### config.mk
export PLATFORM = asap7
export DESIGN_NAME = nibble_serial_add_ctrl_flat
export DESIGN_NICKNAME = d
export VERILOG_FILES = /design/src/rtl/nibble_serial_add_ctrl_if.sv /design/src/rtl/nibble_serial_add_ctrl.sv /design/src/flat_wrapper.sv
export SDC_FILE = /design/constraint.sdc
export NUM_CORES = 1
export LEC_CHECK = 0
export BUFFER_PORTS_ARGS = -buffer_cell BUFx2_ASAP7_75t_R
export CAP_MARGIN = 30
export CORE_MARGIN = 1
export CORE_UTILIZATION = 57
export CORNER = TC
export CTS_CLUSTER_SIZE = 10
export DETAILED_ROUTE_END_ITERATION = 10
export GPL_ROUTABILITY_DRIVEN = 0
export GPL_TIMING_DRIVEN = 0
export PLACE_DENSITY = 0.85
export SLEW_MARGIN = 20
export SYNTH_ARGS = -nofsm -noshare
export SYNTH_HDL_FRONTEND = slang
export SYNTH_SLANG_ARGS = --single-unit
### constraint.sdc
# times in ps, capacitances in fF
create_clock -name clk -period 529 [get_ports clk]
set_clock_uncertainty 20 [all_clocks]
set_input_delay 26.45 -clock clk [delete_from_list [all_inputs] [get_ports clk]]
set_output_delay 26.45 -clock clk [all_outputs]
set_load 5 [all_outputs]
### src/rtl/nibble_serial_add_ctrl_if.sv
// Handshake and operand/result bus for the nibble-serial add/sub controller.
interface nibble_serial_add_ctrl_if #(
  parameter int WORDS = 4
);
  localparam int W = 4 * WORDS;

  logic         start;
  logic         sub;
  logic [W-1:0] op_a;
  logic [W-1:0] op_b;
  logic         ready;
  logic         done;
  logic [W-1:0] result;
  logic         cout;
  logic         ovf;

  modport master (
    output start, sub, op_a, op_b,
    input  ready, done, result, cout, ovf
  );

  modport slave (
    input  start, sub, op_a, op_b,
    output ready, done, result, cout, ovf
  );
endinterface

### src/rtl/nibble_serial_add_ctrl.sv
// Nibble-serial adder/subtractor: one 4-bit ripple-carry adder is reused
// for WORDS passes, LSB nibble first, with the carry kept in a register.

// 4-bit ripple-carry adder, one full adder per bit.
module Ripple_Carry (
  input  logic [3:0] a,
  input  logic [3:0] b,
  input  logic       cin,
  output logic [3:0] sum,
  output logic       cout
);
  logic [4:0] c;

  assign c[0] = cin;

  for (genvar i = 0; i < 4; i++) begin : g_fa
    assign sum[i]  = a[i] ^ b[i] ^ c[i];
    assign c[i+1]  = (a[i] & b[i]) | (c[i] & (a[i] ^ b[i]));
  end

  assign cout = c[4];
endmodule

module nibble_serial_add_ctrl #(
  parameter int WORDS = 4
) (
  input  logic                    clk,
  input  logic                    rst_n,
  nibble_serial_add_ctrl_if.slave bus
);
  localparam int IDX_W = (WORDS > 1) ? $clog2(WORDS) : 1;
  localparam logic [IDX_W-1:0] LAST = IDX_W'(WORDS - 1);

  typedef enum logic [1:0] {IDLE, RUN, DONE} state_t;

  state_t state, state_nxt;

  logic [WORDS-1:0][3:0] a_q, b_q, res_q;
  logic                  sub_q, carry_q, cout_q, ovf_q;
  logic [IDX_W-1:0]      idx;

  logic       accept, step, last, ready_c, done_c;
  logic [3:0] a_n, b_n, sum_n;
  logic       c_out;

  // Current nibble pair; subtraction is A + ~B + 1 with the +1 as carry-in.
  assign a_n  = a_q[idx];
  assign b_n  = sub_q ? ~b_q[idx] : b_q[idx];
  assign last = (idx == LAST);

  Ripple_Carry u_rca (
    .a    (a_n),
    .b    (b_n),
    .cin  (carry_q),
    .sum  (sum_n),
    .cout (c_out)
  );

  // State register.
  always_ff @(posedge clk or negedge rst_n) begin
    if (!rst_n) state <= IDLE;
    else        state <= state_nxt;
  end

  // Next state and handshake outputs; DONE accepts a new start directly.
  always_comb begin
    state_nxt = state;
    ready_c   = 1'b0;
    done_c    = 1'b0;
    accept    = 1'b0;
    step      = 1'b0;
    case (state)
      IDLE: begin
        ready_c = 1'b1;
        if (bus.start) begin
          accept    = 1'b1;
          state_nxt = RUN;
        end
      end
      RUN: begin
        step = 1'b1;
        if (last) state_nxt = DONE;
      end
      DONE: begin
        ready_c = 1'b1;
        done_c  = 1'b1;
        if (bus.start) begin
          accept    = 1'b1;
          state_nxt = RUN;
        end else begin
          state_nxt = IDLE;
        end
      end
      default: state_nxt = IDLE;
    endcase
  end

  // Operand capture on accept, one nibble pass per RUN cycle. The index
  // holds at the last nibble rather than wrapping.
  always_ff @(posedge clk or negedge rst_n) begin
    if (!rst_n) begin
      a_q     <= '0;
      b_q     <= '0;
      res_q   <= '0;
      sub_q   <= 1'b0;
      carry_q <= 1'b0;
      cout_q  <= 1'b0;
      ovf_q   <= 1'b0;
      idx     <= '0;
    end else if (accept) begin
      a_q     <= bus.op_a;
      b_q     <= bus.op_b;
      sub_q   <= bus.sub;
      carry_q <= bus.sub;
      res_q   <= '0;
      cout_q  <= 1'b0;
      ovf_q   <= 1'b0;
      idx     <= '0;
    end else if (step) begin
      res_q[idx] <= sum_n;
      carry_q    <= c_out;
      if (last) begin
        cout_q <= c_out;
        ovf_q  <= (a_n[3] == b_n[3]) && (sum_n[3] != a_n[3]);
      end else begin
        idx <= idx + 1'b1;
      end
    end
  end

  assign bus.ready  = ready_c;
  assign bus.done   = done_c;
  assign bus.result = res_q;
  assign bus.cout   = cout_q;
  assign bus.ovf    = ovf_q;
endmodule

### src/flat_wrapper.sv
// flat-port wrapper written by rule: the top's interface ports become plain ports
module nibble_serial_add_ctrl_flat 
#(
  parameter int WORDS = 4
)
  (clk, rst_n, bus_start, bus_sub, bus_op_a, bus_op_b, bus_ready, bus_done, bus_result, bus_cout, bus_ovf);
  nibble_serial_add_ctrl_if #(.WORDS(WORDS)) bus_i ();
  input  logic clk;
  input  logic rst_n;
  input wire logic [$bits(bus_i.start)-1:0] bus_start;
  input wire logic [$bits(bus_i.sub)-1:0] bus_sub;
  input wire logic [$bits(bus_i.op_a)-1:0] bus_op_a;
  input wire logic [$bits(bus_i.op_b)-1:0] bus_op_b;
  output wire logic [$bits(bus_i.ready)-1:0] bus_ready;
  output wire logic [$bits(bus_i.done)-1:0] bus_done;
  output wire logic [$bits(bus_i.result)-1:0] bus_result;
  output wire logic [$bits(bus_i.cout)-1:0] bus_cout;
  output wire logic [$bits(bus_i.ovf)-1:0] bus_ovf;
  assign bus_i.start = bus_start;
  assign bus_i.sub = bus_sub;
  assign bus_i.op_a = bus_op_a;
  assign bus_i.op_b = bus_op_b;
  assign bus_ready = bus_i.ready;
  assign bus_done = bus_i.done;
  assign bus_result = bus_i.result;
  assign bus_cout = bus_i.cout;
  assign bus_ovf = bus_i.ovf;
  nibble_serial_add_ctrl #(.WORDS(WORDS)) u_core (.clk(clk), .rst_n(rst_n), .bus(bus_i));
endmodule
After elaboration in Yosys (flattened, before gate mapping). Index checks and enable logic that the tools add are counted.

$add $sub $neg: 1. Order comparisons: 2. Eq/ne operators: 8. Mux-type cells: 30. Bitwise operators: 21. Reductions and logical operators: 9.

Operators by type and width (count): $mux W16 (2); $bmux W4 S2 (2); $bwmux W16 (1); $mux W4 (4); $mux W1 (14); $mux W2 (5); $and A1 B1 Y1 (8); $demux W4 S2 (1); $xor A1 B1 Y1 (8); $pmux W2 S3 (1); $reduce_and A2 Y1 (3); $eq A2 B2 Y1 const B (2); $ne A2 B1 Y1 const B (2); $not A4 Y4 (1); $or A1 B1 Y1 (4); $reduce_bool A2 Y1 (2); $lt A2 B3 Y1 const B (1); $add A2 B1 Y2 const B (1); $eq A2 B1 Y1 const B (1); $ge A2 B1 Y1 const B (1); $logic_and A1 B1 Y1 (2); $logic_not A2 Y1 (1); $ne A2 B2 Y1 const B (1); $reduce_or A2 Y1 (1); other kinds (2) (2).

Bits in registers: 56. Input port bits: 36. Word-level logic and storage cells: 89.

Longest topological paths before layout. Gate-level depths: netlist (run 1).

Depth after elaboration: 17. Mapped depth: 14.

By module. Synthesis (run 1) repeated with hierarchy kept, for this count alone.

Cell total of the unflattened synthesis: 302. Area total of the unflattened synthesis: 42.501 um^2.

Modules (own cells, without submodules): nibble_serial_add_ctrl (times used 1, cells an instance 290, area an instance 41.101 um^2, sequential area each 21.228 um^2); Ripple_Carry (times used 1, cells an instance 12, area an instance 1.400 um^2, sequential area each 0.000 um^2).

Worst setup path after synthesis (run 1). Ideal clock, no wire load.

Path type: reg2reg. From: register u_core.idx[1]. To: register u_core.res_q (netlist bit u_core.bus.result[3]). Arrival: 427.3 ps. Required time: 490.2 ps. Slack: 62.9 ps. Stages on the path, launching flop included: 14. Cells stage by stage: DFFASRHQNx1 -> BUFx6f -> BUFx6f -> BUFx2 -> OA211x2 -> AO21x1 -> XNOR2x2 -> FAx1 -> INVx1 -> FAx1 -> FAx1 -> XOR2x1 -> XNOR2x1 -> OA21x2.

Longest elaborated chain between the ends: 15. Elaborated cells between the ends (all ways): 28. Classes of those cells: 2 x order compare; 10 x mux; 15 x bitwise; 1 x reduce/logical.

Ends and longest elaborated chain: start: declaration (line nibble_serial_add_ctrl.sv:40) `logic [IDX_W-1:0] idx;`; start signal: assignment (line nibble_serial_add_ctrl.sv:126) `idx <= idx + 1'b1;`; $bmux W4 S2 (line nibble_serial_add_ctrl.sv:48) `assign b_n = sub_q ? ~b_q[idx] : b_q[idx];`; $mux W4 (not written as such) (line nibble_serial_add_ctrl.sv:48); $not A4 Y4 (line nibble_serial_add_ctrl.sv:48); $mux W4 (line nibble_serial_add_ctrl.sv:48); $xor A1 B1 Y1 (line nibble_serial_add_ctrl.sv:18) `assign c[i+1] = (a[i] & b[i]) | (c[i] & (a[i] ^ b[i]));`; $and A1 B1 Y1 (line nibble_serial_add_ctrl.sv:18); $or A1 B1 Y1 (line nibble_serial_add_ctrl.sv:18); $and A1 B1 Y1 (line nibble_serial_add_ctrl.sv:18); $or A1 B1 Y1 (line nibble_serial_add_ctrl.sv:18); $and A1 B1 Y1 (line nibble_serial_add_ctrl.sv:18); $or A1 B1 Y1 (line nibble_serial_add_ctrl.sv:18); $xor A1 B1 Y1 (line nibble_serial_add_ctrl.sv:17) `assign sum[i] = a[i] ^ b[i] ^ c[i];`; $bwmux W16 (*) (line nibble_serial_add_ctrl.sv:120) `res_q[idx] <= sum_n;`; $mux W16 (*) (line nibble_serial_add_ctrl.sv:119) `end else if (step) begin`; $mux W16 (*) (line nibble_serial_add_ctrl.sv:110) `end else if (accept) begin`; end signal: indexed assignment (line nibble_serial_add_ctrl.sv:120); end: declaration (line nibble_serial_add_ctrl.sv:38) `logic [WORDS-1:0][3:0] a_q, b_q, res_q;`.

Every way passes the cells marked *; elsewhere a longest branch is shown, timed or not. The select of a mux whose other input is x is not followed. A chain may end at the register's enable or synchronous reset.

Worst setup path in the final report (run 1).
From: register u_core.idx[1]. To: register u_core.res_q (netlist bit u_core.bus.result[7]).

Same word-level chain as after synthesis.

==> impl_results.md, run 1 <==
* Clk pwr share at under 10%
* Worst slack at placement at roughly 35 ps
* Reg power frac at 27.6%
* Vias in the first global route at 3278
* DRT Wirelength at 931 microns
* Compound-Gate Fraction of Synth Area at 18.99%
* Largest fanout on the critical path at 10
* Final setup violating endpoints at 0
* Clock latency on the worst-skew pair at around 60 ps
* CTS Buf Count at 5
* Nets at 548
* Vias/cell at 6.178
* Max-Cap Viols at 0
* Gr ovfl total at 0
* Slowest cell on crit path: DFFASRHQNx1
* M4 usage at approximately 3%
* Util after Layout at around 82%
* Pre-antenna DRT Iters at 3
* Critical Path Start Type: register
* Area leader, netlist: DFFASRHQNx1
* Total global-route track usage at between 10% and 20%
* Post-CTS setup buffers at 0
* FFs w/ async S/R, synth at between 90% and 100%
* Share of the synthesized area in the top cell type at 50.54%
* NetSw at approximately 0.37 mW
* Power Dens Cells at around 14000 mW/mm^2
* Final setup margin at 24.77 ps
* Io pins at between 50 and 60
* Die height at around 11 microns
* Worst Path Required at ~550 ps
* Top Usage Layer GRT: M3
* Synth cell types at 33
* Ant. Diodes at 0
* Final period utilization at a little over nine tenths
* HPWL Detailed at between 500 and 600 microns
* Main flop type after synthesis: DFFASRHQNx1
* Residual DRC at 0
* Reg2reg setup slack at 25 ps
* Adder-cell share of the synthesized area at under 10%
* Total clock sinks at 56
* Pin count of the biggest net entering global routing at 57
* Final hold vios at 0
* RSZ-0062 raised after global routing: no
* Area of the multi-input gates at 17.41 sq um
* Total die area at around 110 sq um
* Antenna viol nets, final at 0
* Slowest cell delay on critical path at approximately 68 ps
* Area share of xor/xnor cells in the synthesized design at 1.978%
* Synth cell count leaders: 56 x AO21x1, 56 x DFFASRHQNx1, 41 x INVx1
* # fillers at between 300 and 400
* Reg clk slew, reported paths at roughly 53 ps
* Share of layout cells above drive strength 1 at a little over two fifths
* Slew at the pin closest to its max-slew limit at 182.5 ps
* Post-DR wirelength/cell at about 1.6 microns
* Storage cell area at between 20 and 25 sq um
* Root Buffer: BUFx2
* Status: complete, no violations
* CP cell instances: BUFx6f, BUFx6f, BUFx2, NOR2x1, AO21x1, AO21x1, XNOR2x2, FAx1, INVx1, FAx1, FAx1, XOR2x1, XNOR2x1, AO21x1
* Core area at ~71 sq um
* Final total power at roughly 0.8 mW
* Logic pwr share at 65.2%
* Area contributors post-synth: DFFASRHQNx1 51%, AO21x1 12%, NOR2x1 5.0%
* Largest family of logic cells by synthesized area: compound AO/OA/AOI/OAI gates
* Crit path time final at 504.2 ps
* Simple-gate share of the synthesized area at between 10% and 20%
* Design internal power at between 0.4 and 0.5 mW
* Slew HR at about 43%
* H-Tree Depth at 2
* YS warnings at 1
* Synth Cell Area at between 40 and 50 sq um
* Critical Path End Type: register
* Post-synthesis cell count at between 200 and 300
* Setup Crit Path Kind: register to register
* CTS tree: built
* DR vias at around 3.5k
* Sequential area share after synthesis at between 50% and 60%
* Area Overhead vs Synth at 39.40%
* Leak Pwr at around 39 nW
* Slew Viols, Final at 0
* M3 Track Usage GR at approximately 23%
* Starting Density at approximately 60%
* First-pass GRT wire length at 1.516 mm
* Max clock buf depth at 2
* Die width at roughly 11 microns
* #FFs+latches synth at 56
* Critical path arrival at 528 ps
* Syn Area/Cell at around 0.14 sq um
* # rows at 31
* Hold Path Class: input pin to register
* Max IR drop VDD at between 0.005 and 0.006 V
* CTS-repair resized insts at 0
* Port-buffer cells at 55
* Setup tns final at 0 ps
* GR Util M2 at between 20% and 30%
* Violation count after the first detailed-route iteration at between 80 and 90
* Max Clock Freq at about 2000 MHz
* Switching Fraction at 44.82%
==> power by group through the flow <==
| stage | registers [mW] | clock network, mW | logic (mW) |
|---|---|---|---|
| 2_1_floorplan | 0.229 | 0 | 0.420 |
| 3_3_place_gp | 0.230 | 0 | 0.487 |
| 3_5_place_dp | 0.231 | 0 | 0.493 |
| 4_1_cts | 0.226 | 0.0594 | 0.529 |
| 5_1_grt | 0.230 | 0.0622 | 0.557 |
| 6_report | 0.227 | 0.0598 | 0.536 |
==> final timing paths <==
path | startpoint | end | cells past startpoint
worst max-delay path | u_core.idx[1]$_DFFE_PN0P_ | u_core.bus.result[7]$_DFFE_PN0P_ | 14
worst min-delay path | bus_op_a[10] | u_core.a_q[10]$_DFFE_PN0P_ | 5
worst max register to register | u_core.idx[1]$_DFFE_PN0P_ | u_core.bus.result[7]$_DFFE_PN0P_ | 14
worst min register to register | u_core.bus.result[8]$_DFFE_PN0P_ | u_core.bus.result[8]$_DFFE_PN0P_ | 2
max in group asynchronous | rst_n | u_core.idx[1]$_DFFE_PN0P_ | 7
min in group asynchronous | rst_n | u_core.a_q[15]$_DFFE_PN0P_ | 6
==> registers in the layout, summed over array words and instances, names as in the netlist <==
signal             flops
u_core.sub_q           1
u_core.state           2
u_core.bus.ovf         1
u_core.bus.result     16
u_core.bus.cout        1
u_core.carry_q         1
u_core.b_q            16
u_core.a_q            16
u_core.idx             2
==> placed cells by master, fill, tap and decap left out, types with 2 or more instances in the layout <==
cell type | synthesis | layout
BUFx2 | 12 | 169
OR2x2 | 2 | 2
OAI21x1 | 8 | 8
AND2x2 | 7 | 7
DFFASRHQNx1 | 56 | 56
BUFx10 | 0 | 2
INVx3 | 1 | 2
BUFx6f | 2 | 2
XNOR2x2 | 3 | 3
NOR2x1 | 24 | 24
TIEHIx1 | 1 | 56
NAND2x1 | 12 | 12
FAx1 | 3 | 3
AND3x1 | 23 | 23
OA211x2 | 9 | 9
INVx2 | 2 | 2
BUFx3 | 2 | 2
OA21x2 | 5 | 5
AO21x1 | 56 | 56
OR3x1 | 11 | 11
INVx1 | 41 | 41
==> layer usage <==
metal,routed length [microns],vias to the layer above
M1,-,1319
M2,294,1869
M3,483,310
M4,116,36
M5,37,0
M6,0,0
M7,0,-
==> worst max-delay path, delay by kind of cell (launching register included) <==
kind                     cells  cell delay (ps)
XOR/XNOR                     3              102
flip-flops                   1               68
adder cells (fa/ha/maj)      3              101
AO/OA/AOI/OAI                3               71
AND/OR/NAND/NOR              1               19
buffers and inverters        4              102
==> logic make-up (layout without fill, tap and decap cells) <==
| family | Yosys count | in the layout |
|---|---|---|
| xor gates and xnor gates | 5 | 5 |
| AOI/OAI and AO/OA | 82 | 82 |
| and+or+nand+nor | 85 | 85 |
| adders and majority gates | 4 | 4 |
| buffers and inverters | 60 | 222 |
| DFF | 56 | 56 |
| other | 1 | 56 |
==> metrics by stage <==
stage                     cells  hold WS [ps]  instance area (sq um)
after global routing        572        0.3553                  58.55
after CTS                   565        0.1438                  57.66
after floorplan             348        -14.71                  44.41
after global placement      465         30.91                  50.23
final                       572         2.803                  58.55
after detailed placement    465         31.14                  50.23
==> area by class of cell <==
type	count	share of cell area [%]
clock inverter	2	0.2739
multi-input combinational	176	29.73
tie	56	4.183
clock buffer	6	0.9711
inverter	44	3.386
sequential	56	36.26
tap	62	3.088
buffer	16	2.291
timing repair buffer	154	19.82
==> what timing repair did <==
| action | 4_1_cts | 5_1_grt |
|---|---|---|
| hold buffers | 92 | 5 |
| setup endpoints to repair | 0 | 0 |
| hold endpoints to repair | 90 | 18 |
Power figures use the tool's default switching activity.
==> run 2: changes to the inputs <==
Settings changed: SYNTH_HIERARCHICAL set to 1, SYNTH_MINIMUM_KEEP_SIZE set to 0.
==> run 2 against run 1 <==
Net effect: cell count is 2.1% higher; largest cell class unchanged; core utilization is 1.0 points higher; the run now ends with setup timing unresolved; sequential share of layout area fell by 0.68 points; fmax is 9.4% lower; combinational power is 10% higher; worst setup slack lost 53 ps; highest routed layer unchanged; total power is 6.3% higher.
==> impl_results.md, run 2 <==
* Area leader, netlist: DFFASRHQNx1
* Io pins at 56 (unchanged)
* Critical Path Start Type: register
* Die height at 10.63 microns (+0.47%)
* Final period utilization at 105.3% (+9.9 points)
* DR vias at 3677 (+4.0%)
* Simple-gate share of the synthesized area at 17.63% (-1.1 points)
* Critical Path End Type: register
* Design internal power at 0.4788 mW (+5.5%)
* Logic pwr share at 67.4% (+2.2 points)
* Starting Density at 59.14% (+0.32 points)
* CTS-repair resized insts at 0 (unchanged)
* Ant. Diodes at 0 (unchanged)
* Max clock buf depth at 2 (unchanged)
* Final hold slack at 1.162 ps (-1.641 ps)
* Worst Path Required at 550 ps (-3 ps)
* Pre-antenna DRT Iters at 3 (unchanged)
* Max-Cap Viols at 0 (unchanged)
* Total die area at 113.1 sq um (+0.95%)
* Largest family of logic cells by synthesized area: compound AO/OA/AOI/OAI gates
* Synth Cell Area at 42.50 sq um (+1.2%)
* Slew Viols, Final at 0 (unchanged)
* Final setup margin at -27.82 ps (-52.59 ps)
* Pin count of the biggest net entering global routing at 57 (unchanged)
* Gr ovfl total at 0 (unchanged)
* Largest fanout on the critical path at 6 (-4)
* Post-synthesis cell count at 302 (+3.1%)
* Area share of xor/xnor cells in the synthesized design at 1.132% (-0.85 points)
* Slew HR at 78.09% (+35 points)
* DRT Wirelength at 1.008 mm (+8.3%)
* Status: finished with violations
* Residual DRC at 0 (unchanged)
* Non-filler cells in the finished layout at 584 (+2.1%)
* Core area at 71.86 sq um (+0.63%)
* Total global-route track usage at 10.90% (+0.33 points)
* Clock latency on the worst-skew pair at 59 ps (-2 ps)
* Clk pwr share at 6.5% (-0.8 points)
* Placed Area at 50.91 sq um (+1.4%)
* Power Dens Cells at 14660 mW/mm^2 (+4.3%)
* Vias/cell at 6.296 (+1.9%)
* Reg power frac at 26.1% (-1.5 points)
* Violation count after the first detailed-route iteration at 101 (+19%)
* Port-buffer cells at 54 (-1.8%)
* Antenna viol nets, final at 0 (unchanged)
* Final instance area at 59.68 sq um (+1.9%)
* NetSw at 0.3960 mW (+7.4%)
* # rows at 31 (unchanged)
* Area contributors post-synth: DFFASRHQNx1 50%, AO21x1 12%, NOR2x1 5.6%
* Worst Reg-to-Reg Cells at 18 (+4)
* RSZ-0062 raised after global routing: yes
* Share of the synthesized area in the top cell type at 49.95% (-0.59 points)
* Total clock sinks at 56 (unchanged)
* Placed insts at 473 (+1.7%)
* Util after Layout at 83.04% (+1.0 points)
* Worst setup endpoint: u_core/bus.ovf$_DFFE_PN0P_
* #FFs+latches synth at 56 (unchanged)
* Worst setup startpoint: u_core/idx[1]$_DFFE_PN0P_
* Area Overhead vs Synth at 40.41%
* Reg clk slew, reported paths at 47 ps (-6 ps)
* Worst reg2reg path endpoint: u_core/bus.ovf$_DFFE_PN0P_
* Switching Fraction at 45.26% (+0.45 points)
* Reg2reg setup slack at -28 ps (-53 ps)
* Critical path arrival at 578 ps (+50 ps)
* Most frequent cells in the layout: 165 x BUFx2, 58 x AO21x1, 56 x DFFASRHQNx1, 56 x TIEHIx1, 39 x INVx1
* HPWL Detailed at 605.9 microns (+2.3%)
* Launch point of the worst reg-to-reg path: u_core/idx[1]$_DFFE_PN0P_
* Hold Path Class: input pin to async pin
* FFs w/ async S/R, synth at 100.0% (unchanged)
* Max Clock Freq at 1796 MHz (-9.4%)
* Die width at 10.63 microns (+0.47%)
* Failing checks: setup timing
* H-Tree Depth at 2 (unchanged)
* Crit path time final at 556.8 ps (+52.59 ps)
* Compound-Gate Fraction of Synth Area at 19.38% (+0.40 points)
* Max IR drop VDD at 0.005479 V (-5.9%)
* Final setup violating endpoints at 1 (+1)
* Main flop type after synthesis: DFFASRHQNx1
* CTS Buf Count at 5 (unchanged)
* Synth cell types at 28 (-15%)
* CTS tree: built
* Vias in the first global route at 3511 (+7.1%)
* Slew at the pin closest to its max-slew limit at 70.10 ps (-112.3 ps)
* Nets at 562 (+2.6%)
* Root Buffer: BUFx2
* Sequential area share after synthesis at 49.95% (-0.59 points)
* Most common cell after layout, fill and taps aside: BUFx2
* YS warnings at 34 (+33)
* Leak Pwr at 40.67 nW (+3.7%)
* Most frequent cell after synthesis: AO21x1
* Syn Area/Cell at 0.1407 sq um (-1.8%)
* Setup Crit Path Kind: register to register
* Synth cell count leaders: 58 x AO21x1, 56 x DFFASRHQNx1, 40 x INVx1
* Adder-cell share of the synthesized area at 1.921% (+0.15 points)
* Share of layout cells above drive strength 1 at 44.25% (+2.3 points)
* First-pass GRT wire length at 1.556 mm (+2.6%)
* Post-DR wirelength/cell at 1.726 microns (+6.0%)
* Final hold vios at 0 (unchanged)
-- run 2: timing repair --
action                     CTS  global route
setup endpoints to repair    1             1
hold buffers                90             3
hold endpoints to repair    90            15
pin swaps                    5             0
setup buffers                9             0
-- run 2: power by group through the flow --
stage / clock [mW] / sequential [mW] / combinational, mW
floorplan: 0 / 0.231 / 0.439
global placement: 0 / 0.233 / 0.507
detailed placement: 0 / 0.234 / 0.516
CTS: 0.0562 / 0.228 / 0.578
global route: 0.0588 / 0.231 / 0.611
finish: 0.0567 / 0.229 / 0.590
-- run 2: cell type report --
type                       count  area [sq um]
sequential                    56         21.23
multi-input combinational    174         17.09
fill                         321         12.19
timing repair buffer         158         12.06
inverter                      51         2.537
tie                           56         2.449
buffer                        20         1.866
tap                           62         1.808
clock buffer                   7        0.6415
-- run 2: worst min path at each step --
stage,cells after the start,startpoint,endpoint,slack [ps]
6_report,5,rst_n,u_core/b_q[4]$_DFFE_PN0P_,1
5_1_grt,4,bus_start,u_core/a_q[1]$_DFFE_PN0P_,0.8
4_1_cts,4,bus_start,u_core/a_q[1]$_DFFE_PN0P_,1
3_5_place_dp,2,bus_op_a[10],u_core/a_q[10]$_DFFE_PN0P_,31
3_3_place_gp,2,bus_op_a[7],u_core/a_q[7]$_DFFE_PN0P_,31
2_1_floorplan,0,rst_n,u_core/a_q[0]$_DFFE_PN0P_,-15
-- run 2: cell families (layout without fill, tap and decap cells) --
| family | count (synthesis) | in the layout |
|---|---|---|
| DFF | 56 | 56 |
| xor gates and xnor gates | 3 | 3 |
| and+or+nand+nor | 83 | 83 |
| buffers and inverters | 71 | 236 |
| AOI/OAI and AO/OA | 84 | 84 |
| other | 1 | 56 |
| adders and majority gates | 4 | 4 |
-- run 2: layer usage --
layer,wire (microns),vias to the layer above,share of wire (%),global-route usage (%)
M1,-,1353,-,-
M2,279,1921,28,22.41
M3,545,356,54,23.74
M4,145,47,14,3.318
M5,38,0,3.8,3.676
M6,0,0,0,0
M7,0,-,0,0
-- run 2: per-stage QoR --
| stage | setup TNS, ps | worst slack, ps | power, mW |
|---|---|---|---|
| floorplan | -3.715 | -3.715 | 0.6702 |
| detailed placement | -29.96 | -29.96 | 0.7498 |
| global route | -40.05 | -40.05 | 0.9015 |
| finish | -27.82 | -27.82 | 0.8748 |
| global placement | -27.31 | -27.31 | 0.7403 |
| CTS | -17.38 | -17.38 | 0.8618 |
-- run 2: critical path, cell delays in order (launching register included) --
cell and delay [ps]:
DFFASRHQNx1 69, BUFx6f 25, BUFx12f 19, NAND2x2 8
OA211x2 28, AO21x1 17, XNOR2x2 39, FAx1 33
INVx3 13, FAx1 33, INVx3 15, FAx1 34
INVx3 13, FAx1 61, INVx3 17, INVx2 9
OR5x1 44, INVx1 11, AO221x2 28
==> run 3: changes to the inputs <==
Settings changed: CORE_UTILIZATION 57 to 45, PLACE_DENSITY 0.85 to 0.71.
==> run 3 against run 2 <==
Net effect: the flow still finishes with violations (setup timing); critical endpoint unchanged; highest routed layer unchanged; core utilization down 16 points; via count down 3.9%; critical path type unchanged; hold slack improved by 0.69 ps; clock power fell by 4.1%; register-to-register slack gained 15 ps; wire length decreased by 4.7%; die area increased by 21%.
==> impl_results.md, run 3 (same netlist as run 2, synthesis figures left out) <==
* Slew Viols, Final at 0 (unchanged)
* HPWL Detailed at 620.9 microns (+2.5%)
* Violation count after the first detailed-route iteration at 54 (-47%)
* # rows at 35 (+13%)
* Core area at 91.34 sq um (+27%)
* RSZ-0062 raised after global routing: yes
* Area Overhead vs Synth at 43.15%
* Final setup violating endpoints at 1 (unchanged)
* CTS tree: built
* Final period utilization at 102.4% (-2.8 points)
* Final setup margin at -12.77 ps (+15.05 ps)
* Clock latency on the worst-skew pair at 64 ps (+4 ps)
* # fillers at 488 (+52%)
* Pre-antenna DRT Iters at 4 (+1)
* Power Dens Cells at 14280 mW/mm^2 (-2.6%)
* Total clock sinks at 56 (unchanged)
* Failing checks: setup timing
* Starting Density at 46.53% (-13 points)
* Non-filler cells in the finished layout at 606 (+3.8%)
* Util after Layout at 66.61% (-16 points)
* Setup Crit Path Kind: register to register
* Buf/Inv on CP at 7 (-1)
* Max IR drop VDD at 0.004839 V (-12%)
* Vias in the first global route at 3339 (-4.9%)
* Port-buffer cells at 54 (unchanged)
* Largest fanout on the critical path at 5 (-1)
* Final hold vios at 0 (unchanged)
* Most common cell after layout, fill and taps aside: BUFx2
* Status: finished with violations
* Top cell family by delay on the critical path: adder cells
* Max Clock Freq at 1846 MHz (+2.8%)
* Io pins at 56 (unchanged)
* Die width at 11.72 microns (+10%)
* Crit path time final at 541.8 ps (-15.05 ps)
* Share of layout cells above drive strength 1 at 45.71% (+1.5 points)
* Root Buffer: BUFx2
* H-Tree Depth at 2 (unchanged)
* Critical Path Start Type: register
* Leak Pwr at 41.63 nW (+2.3%)
* DR vias at 3533 (-3.9%)
* Pin count of the biggest net entering global routing at 57 (unchanged)
* DRT Wirelength at 961 microns (-4.7%)
* Max clock buf depth at 2 (unchanged)
* Post-DR wirelength/cell at 1.586 microns (-8.1%)
* Worst Path Required at 553 ps (+3 ps)
* Die height at 11.72 microns (+10%)
* Final hold slack at 1.848 ps (+0.6854 ps)
* Total die area at 137.3 sq um (+21%)
* Critical Path End Type: register
* Critical path arrival at 565 ps (-12 ps)
* Vias/cell at 5.830 (-7.4%)
* Placed insts at 481 (+1.7%)
* CP cell instances: BUFx6f, BUFx12f, NAND2x2, OA211x2, AO21x1, XNOR2x2, FAx1, INVx3, FAx1, INVx3, FAx1, INVx3, FAx1, INVx3, INVx2, AND5x1, AND4x1, AO221x2
* Ant. Diodes at 0 (unchanged)
* Slowest cell on crit path: DFFASRHQNx1
* Slew at the pin closest to its max-slew limit at 76.71 ps (+6.602 ps)
* CTS Buf Count at 5 (unchanged)
* Hold Path Class: input pin to register
* Nets at 575 (+2.3%)
* First-pass GRT wire length at 1.533 mm (-1.5%)
* Total global-route track usage at 8.777% (-2.1 points)
* Gr ovfl total at 0 (unchanged)
* Antenna viol nets, final at 0 (unchanged)
* Max-Cap Viols at 0 (unchanged)
* Setup tns final at -12.77 ps (+15.05 ps)
* Most frequent cells in the layout: 177 x BUFx2, 58 x AO21x1, 56 x DFFASRHQNx1, 56 x TIEHIx1, 39 x INVx1
* Slowest cell delay on critical path at 70 ps (about the same)
* Reg clk slew, reported paths at 57 ps (+10 ps)
* Slew HR at 76.03% (-2.1 points)
* Residual DRC at 0 (unchanged)
==> run 3: cell types whose count changed in the layout (fill, tap and decap cells not counted), sizes merged <==
cell / change
BUF: +12
INV: +2
==> run 3: power breakdown <==
group | leakage (nW) | total [mW] | switching (mW) | internal, mW
clock | 0.639 | 0.0544 | 0.0406 | 0.0138
sequential | 9.29 | 0.228 | 0.0334 | 0.195
combinational | 31.7 | 0.587 | 0.316 | 0.270
==> run 3: path summary, 6_finish.rpt <==
check / startpoint / depth (start not counted) / slack, ps / end
max: u_core/idx[1]$_DFFE_PN0P_ / 18 / -13 / u_core/bus.ovf$_DFFE_PN0P_
min reg2reg: u_core/a_q[3]$_DFFE_PN0P_ / 2 / 48 / u_core/a_q[3]$_DFFE_PN0P_
max reg2reg: u_core/idx[1]$_DFFE_PN0P_ / 18 / -13 / u_core/bus.ovf$_DFFE_PN0P_
min in group asynchronous: rst_n / 6 / 10 / u_core/a_q[5]$_DFFE_PN0P_
min: bus_op_a[4] / 5 / 2 / u_core/a_q[4]$_DFFE_PN0P_
max in group asynchronous: rst_n / 6 / 425 / u_core/a_q[14]$_DFFE_PN0P_
==> run 3: cell type report <==
| class | instances | area, sq um | area share (%) |
|---|---|---|---|
| sequential | 56 | 21.23 | 34.89 |
| multi-input combinational | 174 | 17.09 | 28.09 |
| timing repair buffer | 171 | 12.98 | 21.33 |
| inverter | 51 | 2.537 | 4.170 |
| tie | 56 | 2.449 | 4.026 |
| tap | 70 | 2.041 | 3.355 |
| buffer | 20 | 1.895 | 3.115 |
| clock buffer | 6 | 0.4374 | 0.7189 |
| clock inverter | 2 | 0.1895 | 0.3115 |
==> run 3: tightest hold or removal path, delay by kind of cell <==
family / cells / cell delay, ps
AOI/OAI and AO/OA: 1 / 19
buffers and inverters: 4 / 66
==> run 3: metal layers <==
layer	vias to the layer above	wire length (microns)	global-route usage, %
M7	-	0	0
M6	0	0	0
M5	0	28	2.404
M4	31	109	2.469
M3	224	487	18.65
M2	1899	335	19.22
M1	1379	-	-
==> run 3: metrics by stage <==
step,worst slack (ps),power (mW),area [sq um]
CTS,-12.79,0.8669,59.76
detailed placement,-31.27,0.7495,51.15
global placement,-27.51,0.7434,51.15
finish,-12.77,0.8690,60.84
floorplan,-3.715,0.6702,45.17
global route,-31.71,0.9042,60.84
==> run 3: timing repair <==
item                                    in CTS  in global routing
pin swaps                                    5                  0
endpoints found under the setup margin       1                  1
gates resized for setup                      1                  0
endpoints found under the hold margin       90                 22
cloned                                       1                  0
setup buffers                                9                  0
hold buffers                                97                  8
